[config.mk]
export PLATFORM = ihp-sg13g2
export DESIGN_NAME = health_alert_transmitter
export DESIGN_NICKNAME = d
export VERILOG_FILES = /design/src/rtl/healthcare_pkg.sv /design/src/rtl/alert_serial_shifter.sv /design/src/rtl/health_alert_transmitter.sv
export SDC_FILE = /design/constraint.sdc
export NUM_CORES = 1
export LEC_CHECK = 0
export BUFFER_PORTS_ARGS = -buffer_cell sg13g2_buf_1
export CAP_MARGIN = 0
export CORE_MARGIN = 20
export CORE_UTILIZATION = 59
export DETAILED_ROUTE_END_ITERATION = 10
export HOLD_SLACK_MARGIN = 0.03
export PLACE_DENSITY = 0.87
export SETUP_SLACK_MARGIN = 0.15
export SLEW_MARGIN = 20
export SYNTH_ARGS = -nofsm -noshare
export SYNTH_HDL_FRONTEND = slang
export SYNTH_SLANG_ARGS = --single-unit
export TNS_END_PERCENT = 5
[constraint.sdc]
create_clock -name clk -period 2.2 [get_ports clk]
set_clock_uncertainty 0.1 [all_clocks]
set_input_delay 0.11 -clock clk [delete_from_list [all_inputs] [get_ports clk]]
set_output_delay 0.11 -clock clk [all_outputs]
set_load 0.05 [all_outputs]
[src/rtl/healthcare_pkg.sv]
// Shared types and constants for the health alert transmitter.
package healthcare_pkg;

  typedef enum logic [1:0] {
    IDLE  = 2'd0,
    START = 2'd1,
    DATA  = 2'd2,
    STOP  = 2'd3
  } txState_e;

  localparam int NUM_FLAGS     = 4;
  localparam int FLAG_PRESSURE = 0;
  localparam int FLAG_BLOOD    = 1;
  localparam int FLAG_FALL     = 2;
  localparam int FLAG_TEMP     = 3;

  // start + 8 data + stop
  localparam int FRAME_BITS = 10;

endpackage

[src/rtl/alert_serial_shifter.sv]
// 8N1 serial shifter, LSB first: baud down-counter, bit counter and shift register.
//   state | meaning
//   IDLE  | line high, waiting for load
//   START | start bit (low) for CLKS_PER_BIT cycles
//   DATA  | eight data bits, LSB first
//   STOP  | stop bit (high); done pulses on its last cycle
module alert_serial_shifter
  import healthcare_pkg::*;
#(
  parameter int CLKS_PER_BIT = 16
) (
  input  logic       clk,
  input  logic       rst,
  input  logic       load,
  input  logic [7:0] dataByte,
  output logic       txSerial,
  output logic       busy,
  output logic       done
);

  localparam int BaudW = $clog2(CLKS_PER_BIT);
  localparam logic [BaudW-1:0] BaudLast = BaudW'(CLKS_PER_BIT - 1);
  localparam logic [2:0] LastBit = 3'(FRAME_BITS - 3);

  txState_e state, stateNext;
  logic [BaudW-1:0] baudCnt;
  logic [2:0] bitCnt;
  logic [7:0] shiftReg;
  logic lineNext, doneNext, baudTc;

  assign baudTc = (baudCnt == '0);
  assign busy   = (state != IDLE);

  always_comb begin
    stateNext = state;
    lineNext  = txSerial;
    doneNext  = 1'b0;
    case (state)
      IDLE: begin
        lineNext = 1'b1;
        if (load) begin
          stateNext = START;
          lineNext  = 1'b0;
        end
      end
      START: begin
        if (baudTc) begin
          stateNext = DATA;
          lineNext  = shiftReg[0];
        end
      end
      DATA: begin
        if (baudTc) begin
          if (bitCnt == LastBit) begin
            stateNext = STOP;
            lineNext  = 1'b1;
          end else begin
            // shiftReg is shifted on this same edge, so bit 1 is the next data bit
            lineNext = shiftReg[1];
          end
        end
      end
      STOP: begin
        lineNext = 1'b1;
        doneNext = (baudCnt == BaudW'(1));
        if (baudTc) stateNext = IDLE;
      end
      default: stateNext = IDLE;
    endcase
  end

  always_ff @(posedge clk) begin
    if (rst) begin
      state    <= IDLE;
      baudCnt  <= '0;
      bitCnt   <= '0;
      shiftReg <= '0;
      txSerial <= 1'b1;
      done     <= 1'b0;
    end else begin
      state    <= stateNext;
      txSerial <= lineNext;
      done     <= doneNext;
      if (state == IDLE) begin
        if (load) begin
          shiftReg <= dataByte;
          baudCnt  <= BaudLast;
          bitCnt   <= '0;
        end
      end else if (baudTc) begin
        baudCnt <= BaudLast;
        if (state == DATA) begin
          bitCnt   <= bitCnt + 3'd1;
          shiftReg <= shiftReg >> 1;
        end
      end else begin
        baudCnt <= baudCnt - BaudW'(1);
      end
    end
  end

endmodule

[src/rtl/health_alert_transmitter.sv]
// Samples the four detector flags, sends a frame on change or heartbeat,
// and keeps host-acknowledged sticky alarm latches.
module health_alert_transmitter
  import healthcare_pkg::*;
#(
  parameter int CLKS_PER_BIT     = 16,
  parameter int HEARTBEAT_CYCLES = 4096
) (
  input  logic                 clk,
  input  logic                 rst,
  input  logic                 presureAbnormality,
  input  logic                 bloodAbnormality,
  input  logic                 fallDetected,
  input  logic                 temperatureAbnormality,
  input  logic                 ackAlarm,
  output logic                 txSerial,
  output logic                 txBusy,
  output logic                 frameSent,
  output logic [NUM_FLAGS-1:0] alarmLatched
);

  localparam int HbW = (HEARTBEAT_CYCLES > 1) ? $clog2(HEARTBEAT_CYCLES) : 1;
  localparam logic [HbW-1:0] HbMax = HbW'((HEARTBEAT_CYCLES > 0) ? HEARTBEAT_CYCLES - 1 : 0);

  logic [NUM_FLAGS-1:0] flagsIn, flagsQ, lastSent;
  logic [3:0] seq;
  logic [HbW-1:0] hbCnt;
  logic hbHit, changed, startFrame, shifterBusy, shifterDone;

  assign flagsIn[FLAG_PRESSURE] = presureAbnormality;
  assign flagsIn[FLAG_BLOOD]    = bloodAbnormality;
  assign flagsIn[FLAG_FALL]     = fallDetected;
  assign flagsIn[FLAG_TEMP]     = temperatureAbnormality;

  assign hbHit      = (HEARTBEAT_CYCLES != 0) && (hbCnt == HbMax);
  assign changed    = (flagsQ != lastSent);
  assign startFrame = !shifterBusy && (changed || hbHit);

  always_ff @(posedge clk) begin
    if (rst) begin
      flagsQ       <= '0;
      lastSent     <= '0;
      seq          <= '0;
      hbCnt        <= '0;
      alarmLatched <= '0;
    end else begin
      flagsQ <= flagsIn;
      if (startFrame) begin
        lastSent <= flagsQ;
        hbCnt    <= '0;
      end else if (hbCnt != HbMax) begin
        hbCnt <= hbCnt + HbW'(1);
      end
      if (shifterDone) seq <= seq + 4'd1;
      // a set flag always wins; ack only clears bits whose flag is now low
      alarmLatched <= flagsQ | (alarmLatched & ~({NUM_FLAGS{ackAlarm}} & ~flagsQ));
    end
  end

  alert_serial_shifter #(
    .CLKS_PER_BIT(CLKS_PER_BIT)
  ) uShifter (
    .clk      (clk),
    .rst      (rst),
    .load     (startFrame),
    .dataByte ({seq, flagsQ}),
    .txSerial (txSerial),
    .busy     (shifterBusy),
    .done     (shifterDone)
  );

  assign txBusy    = shifterBusy;
  assign frameSent = shifterDone;

endmodule

# Word-level counts from Yosys, hierarchy flattened
# Index checks and enable logic that the tools add are counted.
# W data, S select, Z words.
# totals
out_inout_bits,7
elab_cells,69
input_bits,7
ff_bits,47
# classes
eq_ne,13
bitwise_logic,6
mux,22
reduce_logical,13
n_addsub,4
# op_table
cell,n
$mux W8,4
$add A12 B1 Y12 const B,1
$eq A12 B12 Y1 const B,1
$mux W3,4
$mux W4,3
$ne A12 B12 Y1 const B,1
$mux W2,5
$and A4 B4 Y4,2
$ne A2 B1 Y1 const B,4
$not A4 Y4,2
$pmux W2 S4,1
$reduce_bool A2 Y1,3
$reduce_and A5 Y1,1
$add A4 B1 Y4 const B,1
$eq A2 B2 Y1 const B,2
$eq A4 B1 Y1 const B,1
$logic_not A4 Y1,1
$mux W1,4
$ne A4 B4 Y1,1
$or A4 B4 Y4,1
$pmux W1 S4,1
$reduce_or A2 Y1,2
$sub A4 B1 Y4 const B,1
$add A3 B1 Y3 const B,1
10 further kinds,10

# Depth between registers and ports, before layout
# Gate-level depths: netlist (run 1).
# logic_depth
ltp_word,5
ltp_mapped,7
mapped_depth_nobuf,6

# By module
# A second synthesis (run 1) with hierarchy kept.
# unflattened
hier_cells,246
area_unflattened_um2,4300.1
# modules_own_cells
module,seq_area_each_um2,area_per_inst_um2,instances,cells_per_inst
health_alert_transmitter,1371.7,2371.4,1,129
alert_serial_shifter,930.8,1928.6,1,117

# Worst setup path before layout (run 1)
# OpenSTA, ideal clock, no wires.
# synth_timing
path_kind,flip-flop to flip-flop
from,register flagsQ[0]
to,register uShifter.shiftReg[1]
path_stages_with_launch,6
t_arrival_ns,0.965
synth_period_minus_slack_ns,1.187
t_required_ns,1.978
path_slack_ns,1.013
setup_time_ns,0.122
cell_sequence,dfrbpq_1 -> xnor2_1 -> nand4_1 -> a221oi_1 -> nor2b_1 -> nor3_1
# synth_between
elab_chain_cells,5
# synth_rtl
item,line_no,source
"start, declared",health_alert_transmitter.sv:25,"logic [NUM_FLAGS-1:0] flagsIn, flagsQ, lastSent;"
"start signal, assigned",health_alert_transmitter.sv:47,flagsQ <= flagsIn;
$ne A4 B4 Y1,health_alert_transmitter.sv:36,assign changed = (flagsQ != lastSent);
$logic_or A1 B1 Y1,health_alert_transmitter.sv:37,assign startFrame = !shifterBusy && (changed || hbHit);
$logic_and A1 B1 Y1,health_alert_transmitter.sv:37,
$ne A2 B2 Y1 (no source line),-,
$reduce_and A3 Y1 (no source line),-,
"end signal, assigned",alert_serial_shifter.sv:86,shiftReg <= dataByte;
"end signal, assigned",alert_serial_shifter.sv:94,shiftReg <= shiftReg >> 1;
"end, declared",alert_serial_shifter.sv:28,logic [7:0] shiftReg;
# No other way between the ends.
# A chain may end at the register's enable or synchronous reset.

# Worst setup path after layout (run 1)
# layout_timing
from,register flagsQ[0]
to,register hbCnt[4]
# layout_between
elab_chain_cells,4
# layout_rtl
item,line_no,source
$ne A4 B4 Y1,health_alert_transmitter.sv:36,
$logic_or A1 B1 Y1,health_alert_transmitter.sv:37,
$logic_and A1 B1 Y1,health_alert_transmitter.sv:37,
$reduce_or A2 Y1 (no source line),-,
"end signal, assigned",health_alert_transmitter.sv:52,hbCnt <= hbCnt + HbW'(1);
"end, declared",health_alert_transmitter.sv:27,logic [HbW-1:0] hbCnt;
# No other way between the ends.

==> results.cfg, run 1 <==
[clock_tree]
total_cts_buffers = 9
cts-htree-levels = 3
cts.reportedPaths.clkPinSlew_ns = 0.05
cts_resized = 0
clock_tree_root = sg13g2_buf_4
cts_hold_buf = 6
cts.sink_count = 47
cts_tree = built
cts_buffer_depth = 2
clk-insertion-delay-late_ns = 0.23
postCtsSetupRepairBufs = 0

[placement]
gp_congestion = 0.492
dp_slack_ns = 0.566
dp_hpwl_mm = 4.84
placed_area_um2 = 4570
place.port_buffers = 13

[layout]
postLayoutCellArea_um2 = 4800
final_layout_size_suffix_gt1_share_pct = 3.45
antennaDiodeCount = 0
areaGrowthSynthToFinish_pct = 15.1
fin_nets = 327
postLayoutCoreUtil_pct = 72.4

[synth]
ys_top_cells_by_area = sg13g2_dfrbpq_1 (55%), sg13g2_nor2_1 (5.7%), sg13g2_a21oi_1 (3.5%)
syn_area_um2 = 4170
synth-seq-area-share_pct = 55.2
synth_area_per_cell_um2 = 17.2
synth_simple_gate_area_share_pct = 26.1
synthesis.instances = 243
yosysTopAreaCellShare_pct = 55.2
synth-warning-count = 1
synth.top_cells.by_count = sg13g2_dfrbpq_1 (47), sg13g2_nor2_1 (33), sg13g2_nand2_1 (17)
dominant_synthesized_flop_cell = sg13g2_dfrbpq_1
synth.ff_latch_count = 47
synth_area_leader = sg13g2_dfrbpq_1
synthMostInstantiatedCell = sg13g2_dfrbpq_1
synth_comb_area_leader = simple AND/OR/NAND/NOR gates
synth.lib_cells_used.distinct = 26
complex_gate_fraction_of_the_synthesized_area_pct = 8.96
post_synth_xor_area_fraction_pct = 5.57
synth_mux_area_share_pct = 0

[routing]
avgViaCountPerCell = 5.91
ant_nets = 0
detailed_route_via_count = 1886
drtIter0Drc = 90
drc = 0
drt-pass1-iter-count = 4
route.detailed.wl_per_inst_um = 20.2
postRouteWirelength_mm = 6.43

[sta]
rsz0062_at_grt = no
max_clock_freq_ghz = 0.601
min_period_over_period_pct = 75.7
worst-slew-pin-transition_ns = 0.332
setup_total_negative_slack_ns = 0
period_minus_slack_ns = 1.67
max_fanout_violation_count = 0
timing.slew.headroom_pct = 86.8
timing.final.ws_setup_ns = 0.535
max_transition_viols_final = 0
finalHoldViolations = 0
timing.hold.ws_ns = 0.214
final-setup-viol-count = 0

[floorplan]
num_tap_cells = 0
start_util_pct = 62.9
floorplan.rows = 21
floorplan.die_area_um2 = 15400
die_width_um = 124
num_io_pins = 14
dieHeight_um = 124
core_area_um2 = 6630

[power_and_ir_drop]
p_leak_nw = 136
peakVddDrop_mv = 2.73
power_dens_cells_nw_per_um2 = 383

[global_routing]
first_global_vias = 1881
grt_first_pass_wirelength_mm = 11.0
globalRouteOverflowTotal = 0
grt_antenna_before_repair = 0
grt.total_usage_pct = 6.23
grt_max_degree = 9

[job]
drv_cap = 0

[setup_path]
crit_start_category = flip-flop
reg2reg_depth = 6
critPathCaptureType = flip-flop
timing_worst_setup_path_type = reg2reg
cp.required_ns = 2.20
crit_fanout = 8
cp-startpoint = flagsQ[0]$_SDFF_PP0_
worst-endpoint-arrival_ns = 1.66
worstSetupEndpoint = hbCnt[4]$_SDFFE_PP0P_
rrSetupSlack_ns = 0.53
critical_path.reg2reg.startpoint = flagsQ[0]$_SDFF_PP0_
timing.rr.end = hbCnt[4]$_SDFFE_PP0P_

[min_path]
hold_class = reg2reg

[run_status]
outcome = complete, no violations
[cell type report]
type | instances | area (µm²)
clock buffers | 9 | 131
flip-flops and latches | 47 | 2300
tie cells | 47 | 341
clock inverters | 1 | 5.44
multi-input cells | 175 | 1690
fillers | 297 | 1830
inverters | 9 | 49.0
repair buffers | 31 | 279
[placed cells by master, fill, tap and decap left out, drive strengths merged]
cell type / netlist / final
a21o: 1 / 1
a21oi: 16 / 16
a221oi: 6 / 6
a22oi: 1 / 1
and2: 6 / 6
and3: 3 / 3
and4: 5 / 5
buf: 11 / 34
dfrbpq: 47 / 47
dlygate4sd3: 0 / 6
inv: 9 / 10
nand2: 17 / 17
nand3: 11 / 11
nand4: 10 / 10
nor2: 33 / 33
nor2b: 12 / 12
nor3: 17 / 17
nor4: 3 / 3
o21ai: 13 / 13
or2: 5 / 5
tiehi: 1 / 47
xnor2: 10 / 10
xor2: 6 / 6
[worst max-delay path, stage by stage (launching register included)]
cell and delay [ns]:
sg13g2_dfrbpq_1 0.23, sg13g2_xnor2_1 0.11, sg13g2_nand4_1 0.27, sg13g2_o21ai_1 0.31, sg13g2_nand2_1 0.20, sg13g2_buf_1 0.19
sg13g2_nor3_1 0.12
[state kept, by name, indices dropped and copies added, names as in the netlist]
name	count
uShifter.shiftReg	8
alarmLatched	4
uShifter.baudCnt	4
uShifter.done	1
uShifter.state	2
lastSent	4
hbCnt	12
flagsQ	4
uShifter.bitCnt	3
uShifter.txSerial	1
seq	4
[layer usage]
| metal | GRT usage, % | wire (µm) |
|---|---|---|
| Metal4 | 0 | 248 |
| Metal2 | 17.1 | 3490 |
| Metal3 | 8.86 | 2690 |
| Metal5 | 0 | 0 |
[power breakdown]
group	internal (mW)	switching [mW]
logic	0.0874	0.153
registers	1.24	0.0347
clock network	0.152	0.174
[cells by family (layout without fill, tap and decap cells)]
logic type,count (synthesis),count (layout)
and+or+nand+nor,122,122
DFF,47,47
AOI/OAI and AO/OA,37,37
other,1,47
buffers and inverters,20,50
xor gates and xnor gates,16,16
[worst min-delay path by stage]
stage / end / cells past startpoint / start / slack (ns)
floorplan: flagsQ[0]$_SDFF_PP0_ / 1 / presureAbnormality / 0.10
global placement: flagsQ[2]$_SDFF_PP0_ / 2 / fallDetected / 0.16
detailed placement: flagsQ[1]$_SDFF_PP0_ / 2 / bloodAbnormality / 0.16
CTS: uShifter.shiftReg[2]$_SDFFE_PP0P_ / 2 / uShifter.shiftReg[2]$_SDFFE_PP0P_ / 0.21
global route: uShifter.shiftReg[5]$_SDFFE_PP0P_ / 2 / uShifter.shiftReg[5]$_SDFFE_PP0P_ / 0.23
finish: lastSent[0]$_SDFFE_PP0P_ / 2 / lastSent[0]$_SDFFE_PP0P_ / 0.21
[through the flow]
step / cells / power [mW]
after floorplan: 289 / 1.47
after global placement: 303 / 1.51
after detailed placement: 303 / 1.52
after CTS: 319 / 1.85
after global routing: 319 / 1.92
final: 319 / 1.84
No activity file was read; power rests on OpenSTA's default activity.
==> run 2, diff against run 1 <==
- ABC_AREA: unset -> 1
- PLACE_DENSITY: 0.87 -> 0.86
- clock period: 2.2 -> 1.7 ns (I/O delays scaled with it)
==> run 2 against run 1 <==
  * Design area rose by 8.2%
  * Total power rose by 84%
  * Wire length rose by 2.0%
  * Clock-buffer cell count did not move
  * Global-route usage fell by 0.41 points
  * Fmax rose by 14%
  * Die area rose by 1.7%
  * Critical path depth rose by 6
  * Non-clock buffer count rose by 23
  * Clock power rose by 31%
  * Combinational power rose to 4.6 times the previous value
==> results.cfg, run 2 <==
[run_status]
outcome = complete, no violations

[sta]
max_clock_freq_ghz = 0.683
final-setup-viol-count = 0
rsz0062_at_grt = yes
period_minus_slack_ns = 1.46
setup_total_negative_slack_ns = 0
min_period_over_period_pct = 86.1
timing.final.ws_setup_ns = 0.236
max_fanout_violation_count = 0
max_transition_viols_final = 0
finalHoldViolations = 0
worst-slew-pin-transition_ns = 0.231
timing.slew.headroom_pct = 90.8
timing.hold.ws_ns = 0.198

[floorplan]
floorplan.die_area_um2 = 15700
die_width_um = 125
num_io_pins = 14
dieHeight_um = 125
floorplan.rows = 21
core_area_um2 = 6740
num_tap_cells = 0
start_util_pct = 63.4

[global_routing]
grt_antenna_before_repair = 0
grt_util_metal2_pct = 15.5
globalRouteOverflowTotal = 0
grt.total_usage_pct = 5.82
grt_max_degree = 9
grt-busiest-layer = Metal2
grt_first_pass_wirelength_mm = 10.3
grt.metal4_usage_pct = 0
global_route.usage.metal3_pct = 8.64
first_global_vias = 1847

[clock_tree]
clk-insertion-delay-late_ns = 0.23
clock_tree_root = sg13g2_buf_4
cts.sink_count = 47
cts-htree-levels = 3
cts_buffer_depth = 2
cts_tree = built
total_cts_buffers = 9
cts.reportedPaths.clkPinSlew_ns = 0.04

[routing]
route.metal4.wl_um = 144
drt-pass1-iter-count = 4
drc = 0
drtIter0Drc = 96
metal2Wirelength_mm = 3.77
route.metal3.wl_mm = 2.64
detailed_route_via_count = 1894
ant_nets = 0
route.detailed.wl_per_inst_um = 17.7
postRouteWirelength_mm = 6.56
avgViaCountPerCell = 5.11

[min_path]
hold_start = uShifter.baudCnt[2]$_SDFFE_PP0P_
hold-path-cell-count = 1
destination_of_the_worst_hold_path = uShifter.done$_SDFF_PP0_
hold_class = reg2reg

[power_and_ir_drop]
power_dens_cells_nw_per_um2 = 652
p_clk_share_pct = 12.5
seqPwrFrac_pct = 54.5
p_sw_share_pct = 28.9
total_power_after_layout_mw = 3.39
net_switching_power_mw = 0.980
peakVddDrop_mv = 6.00
comb_power_share_pct = 32.9
p_leak_nw = 125
cell_internal_pwr_mw = 2.41

[synth]
dominant_synthesized_flop_cell = sg13g2_dfrbpq_1
synth.top_cells.by_count = sg13g2_dfrbpq_1 (47), sg13g2_inv_1 (29), sg13g2_nand2_1 (29)
synthMostInstantiatedCell = sg13g2_dfrbpq_1
synth_area_per_cell_um2 = 16.0
synth-seq-area-share_pct = 53.8
synth_area_leader = sg13g2_dfrbpq_1
synth.ff_latch_count = 47
synth.lib_cells_used.distinct = 26
synth-warning-count = 1
synthesis.instances = 267
ys_top_cells_by_area = sg13g2_dfrbpq_1 (54%), sg13g2_a21oi_1 (5.5%), sg13g2_nand2_2 (5.3%)
yosysTopAreaCellShare_pct = 53.8
syn_area_um2 = 4280

[layout]
postLayoutCellArea_um2 = 5190
areaGrowthSynthToFinish_pct = 21.4
antennaDiodeCount = 0
final_cell_mix = sg13g2_tiehi (47), sg13g2_buf_1 (46), sg13g2_dfrbpq_1 (42), sg13g2_inv_1 (30)
largest-register = hbCnt
multi_input_gate_area_um2 = 1750
fin_nets = 379
largest_registers = hbCnt x12, uShifter.shiftReg x8
mostFrequentLayoutCell = sg13g2_tiehi
largest_reg_flops = 12
seq_area_um2 = 2310
fillers = 293
final_layout_size_suffix_gt1_share_pct = 17.5

[placement]
dp_hpwl_mm = 4.61
placed_area_um2 = 4730
place.port_buffers = 13
dp_slack_ns = 0.201
gp_congestion = 0.473

[setup_path]
worst-endpoint-arrival_ns = 1.47
reg2reg_depth = 12
rrSetupSlack_ns = 0.24
timing.rr.end = uShifter.shiftReg[6]$_SDFFE_PP0P_
critPathCaptureType = flip-flop
crit_start_category = flip-flop
critical_path.reg2reg.startpoint = hbCnt[4]$_SDFFE_PP0P_
cp.required_ns = 1.71
timing_worst_setup_path_type = reg2reg
crit_fanout = 8

[job]
drv_cap = 0
==> run 2: cell types whose count changed after synthesis, sizes merged, moves of 6 or more <==
cell    delta
nand2     +33
a21oi     +10
a221oi     -6
nand4     -10
nor3       -8
inv       +22
==> run 2: worst max path at each step <==
stage	slack, ns	startpoint	to	depth (start not counted)
after floorplan	0.40	hbCnt[0]$_SDFFE_PP0P_	uShifter.shiftReg[1]$_SDFFE_PP0P_	13
after global placement	0.21	hbCnt[3]$_SDFFE_PP0P_	uShifter.shiftReg[6]$_SDFFE_PP0P_	13
after detailed placement	0.20	hbCnt[1]$_SDFFE_PP0P_	uShifter.shiftReg[6]$_SDFFE_PP0P_	13
after CTS	0.18	hbCnt[1]$_SDFFE_PP0P_	uShifter.shiftReg[6]$_SDFFE_PP0P_	13
after global routing	0.09	flagsQ[3]$_SDFF_PP0_	hbCnt[10]$_SDFFE_PP0P_	9
final	0.24	hbCnt[4]$_SDFFE_PP0P_	uShifter.shiftReg[6]$_SDFFE_PP0P_	12
==> run 2: layout make-up <==
class	count	area share [%]
Clock buffer	9	2.52
Tie cell	47	6.57
Sequential cell	47	44.5
Clock inverter	1	0.105
Timing Repair Buffer	54	9.22
Inverter	31	3.39
Multi-Input combinational cell	182	33.7
==> run 2: stage by stage <==
stage	instances	utilization, %
floorplan	313	-
global placement	331	70.1
CTS	347	73.6
finish	371	77.0
detailed placement	331	70.1
global route	371	77.0
==> run 2: power by group through the flow <==
stage	combinational (mW)	clock [mW]	sequential (mW)
after global routing	1.23	0.482	1.86
final	1.11	0.425	1.85
after CTS	0.969	0.436	1.85
after global placement	0.930	0	1.86
after detailed placement	0.957	0	1.87
after floorplan	0.779	0	1.87
==> run 2: cell families after synthesis <==
family                 synth area share, %
AO/OA/AOI/OAI                         9.80
XOR/XNOR                              3.39
buffers and inverters                 5.52
flip-flops                            53.8
other                                0.170
AND/OR/NAND/NOR                       27.3
==> run 2: per-layer routing <==
layer   share of wire, %  up-vias
Metal1                 -     1048
Metal2                58      810
Metal3                40       36
Metal4               2.2        0
Metal5                 0        -
==> run 2: worst max-delay path, stage by stage, from the launching register on <==
cell	delay (ns)
sg13g2_dfrbpq_1	0.20
sg13g2_nor2b_2	0.13
sg13g2_nand2_2	0.06
sg13g2_nor3_2	0.10
sg13g2_nand3_1	0.14
sg13g2_nand2_1	0.07
sg13g2_nand2_2	0.09
sg13g2_nand2_2	0.06
sg13g2_nand2_2	0.13
sg13g2_buf_8	0.13
sg13g2_nand2_2	0.04
sg13g2_nand2_2	0.04
sg13g2_nor2_2	0.05
==> run 2: timing repair <==
item / in CTS / in global routing
setup buffers: 0 / 24
hold buffers: 6 / 0
endpoints found under the hold margin: 9 / 0
gates resized for setup: 0 / 14
endpoints found under the setup margin: 0 / 16
==> run 3, diff against run 2 <==
- clock period: 1.7 -> 1.9 ns (I/O delays scaled with it)
==> run 3 against run 2 <==
  * Clock-buffer cell count unchanged
  * Total power decreased by 14%
  * Via count decreased by 5.1%
  * Cell count decreased by 5.9%
  * First-iteration DRC count decreased by 15%
  * Fmax decreased by 4.6%
  * Sequential share of layout area increased by 1.7 points
  * Global-route usage increased by 0.091 points
  * Wire length decreased by 5.1%
  * Critical endpoint is now uShifter.shiftReg[0]$_SDFFE_PP0P_
  * Worst hold slack got worse by 0.0080 ns
  * Utilization decreased by 3.2 points
  * Clock power decreased by 8.7%
==> results.cfg, run 3 (synthesis gave the netlist of run 2 again) <==
[global_routing]
first_global_vias = 1800
grt_max_degree = 9
globalRouteOverflowTotal = 0
grt_antenna_before_repair = 0
grt.total_usage_pct = 5.91
grt_first_pass_wirelength_mm = 10.4

[sta]
worst-slew-pin-transition_ns = 0.240
max_fanout_violation_count = 0
timing.hold.ws_ns = 0.190
finalHoldViolations = 0
min_period_over_period_pct = 80.7
max_transition_viols_final = 0
timing.slew.headroom_pct = 90.4
period_minus_slack_ns = 1.53
final-setup-viol-count = 0
setup_total_negative_slack_ns = 0
rsz0062_at_grt = no
timing.final.ws_setup_ns = 0.366
max_clock_freq_ghz = 0.652

[min_path]
hold_class = reg2reg
hold-path-cell-count = 1

[setup_path]
worst-endpoint-arrival_ns = 1.55
crit_fanout = 8
timing_worst_setup_path_type = reg2reg
crit_start_category = flip-flop
cp_slowest_stage_delay_ns = 0.23
path_common_cell = sg13g2_nand2_2
path_depth = 13
cpMaxStageDelayCell = sg13g2_dfrbpq_1
critical_path.cell_chain = nand2_2 > nor2b_1 > nand2_1 > nor3_2 > nand3_1 > nand2_1 > nand2_2 > nand2_2 > nand2_2 > buf_2 > nand2_2 > nand2_2 > nor2_2
cp.required_ns = 1.91
reg2reg_depth = 13
bufs_and_invs_on_worst_path = 1
critPathTopFamily = simple AND/OR/NAND/NOR gates
critPathCaptureType = flip-flop

[floorplan]
num_io_pins = 14
core_area_um2 = 6740
floorplan.rows = 21
dieHeight_um = 125
num_tap_cells = 0
floorplan.die_area_um2 = 15700
start_util_pct = 63.4
die_width_um = 125

[layout]
largest-register = hbCnt
areaGrowthSynthToFinish_pct = 16.4
antennaDiodeCount = 0
seq_area_um2 = 2300
finish.cell_count_without_fillers = 349
largest_reg_flops = 12
postLayoutCellArea_um2 = 4980
largest_registers = hbCnt x12, uShifter.shiftReg x8
final_layout_size_suffix_gt1_share_pct = 15.8
fillers = 311
final_cell_mix = sg13g2_dfrbpq_1 (47), sg13g2_tiehi (47), sg13g2_inv_1 (30), sg13g2_nand2_1 (29), sg13g2_a21oi_1 (26)
multi_input_gate_area_um2 = 1730
fin_nets = 357

[clock_tree]
total_cts_buffers = 9
clk-insertion-delay-late_ns = 0.23
clock_tree_root = sg13g2_buf_4
cts.reportedPaths.clkPinSlew_ns = 0.05
cts_tree = built
cts-htree-levels = 3
cts.sink_count = 47
cts_buffer_depth = 2

[placement]
dp_slack_ns = 0.244
gp_congestion = 0.474
placed_area_um2 = 4710
post-place-cells = 329
dp_hpwl_mm = 4.60
place.port_buffers = 13

[routing]
metal2Wirelength_mm = 3.60
topRoutingLayerUsed = Metal4
route.detailed.wl_per_inst_um = 17.8
drc = 0
route.metal4.wl_um = 81
ant_nets = 0
postRouteWirelength_mm = 6.22
drtIter0Drc = 82
avgViaCountPerCell = 5.15
route.metal3.wl_mm = 2.54
detailed_route_via_count = 1798
drt-pass1-iter-count = 4

[job]
drv_cap = 0

[power_and_ir_drop]
power_dens_cells_nw_per_um2 = 588
peakVddDrop_mv = 4.24
p_leak_nw = 134

[run_status]
outcome = complete, no violations
-- run 3: cell count changes in the layout (fill, tap and decap cells not counted), sizes merged --
cell  before  now
buf       57   35
-- run 3: cell type report --
type	instances	area share, %
Sequential cell	47	46.3
Multi-Input combinational cell	182	34.8
Tie cell	47	6.85
Timing Repair Buffer	32	5.83
Inverter	31	3.54
Clock buffer	9	2.62
Clock inverter	1	0.109
-- run 3: metal layers --
metal | track usage [%] | vias to the layer above
Metal4 | 0 | 0
Metal2 | 15.8 | 766
Metal3 | 8.73 | 23
Metal5 | 0 | -
Metal1 | - | 1009
-- run 3: through the flow --
| step | util (%) | power, mW |
|---|---|---|
| after floorplan | - | 2.37 |
| after global placement | 69.8 | 2.48 |
| after detailed placement | 69.8 | 2.52 |
| after CTS | 73.3 | 2.92 |
| after global routing | 73.8 | 3.08 |
| final | 73.8 | 2.93 |
-- run 3: worst paths after layout --
path / from / endpoint / slack [ns]
setup reg to reg: hbCnt[0]$_SDFFE_PP0P_ / uShifter.shiftReg[0]$_SDFFE_PP0P_ / 0.37
setup / recovery: hbCnt[0]$_SDFFE_PP0P_ / uShifter.shiftReg[0]$_SDFFE_PP0P_ / 0.37
hold / removal: uShifter.baudCnt[2]$_SDFFE_PP0P_ / uShifter.done$_SDFF_PP0_ / 0.19
hold reg to reg: uShifter.baudCnt[2]$_SDFFE_PP0P_ / uShifter.done$_SDFF_PP0_ / 0.19
-- run 3: repair_timing --
action	4_1_cts	5_1_grt
setup buffers	0	4
endpoints found under the hold margin	10	0
resized for setup	0	2
setup endpoints to repair	0	9
hold buffers	6	0
-- run 3: where the power goes --
group / switching, mW / internal (mW)
logic: 0.571 / 0.318
registers: 0.0744 / 1.58
clock network: 0.213 / 0.176
total: 0.858 / 2.07
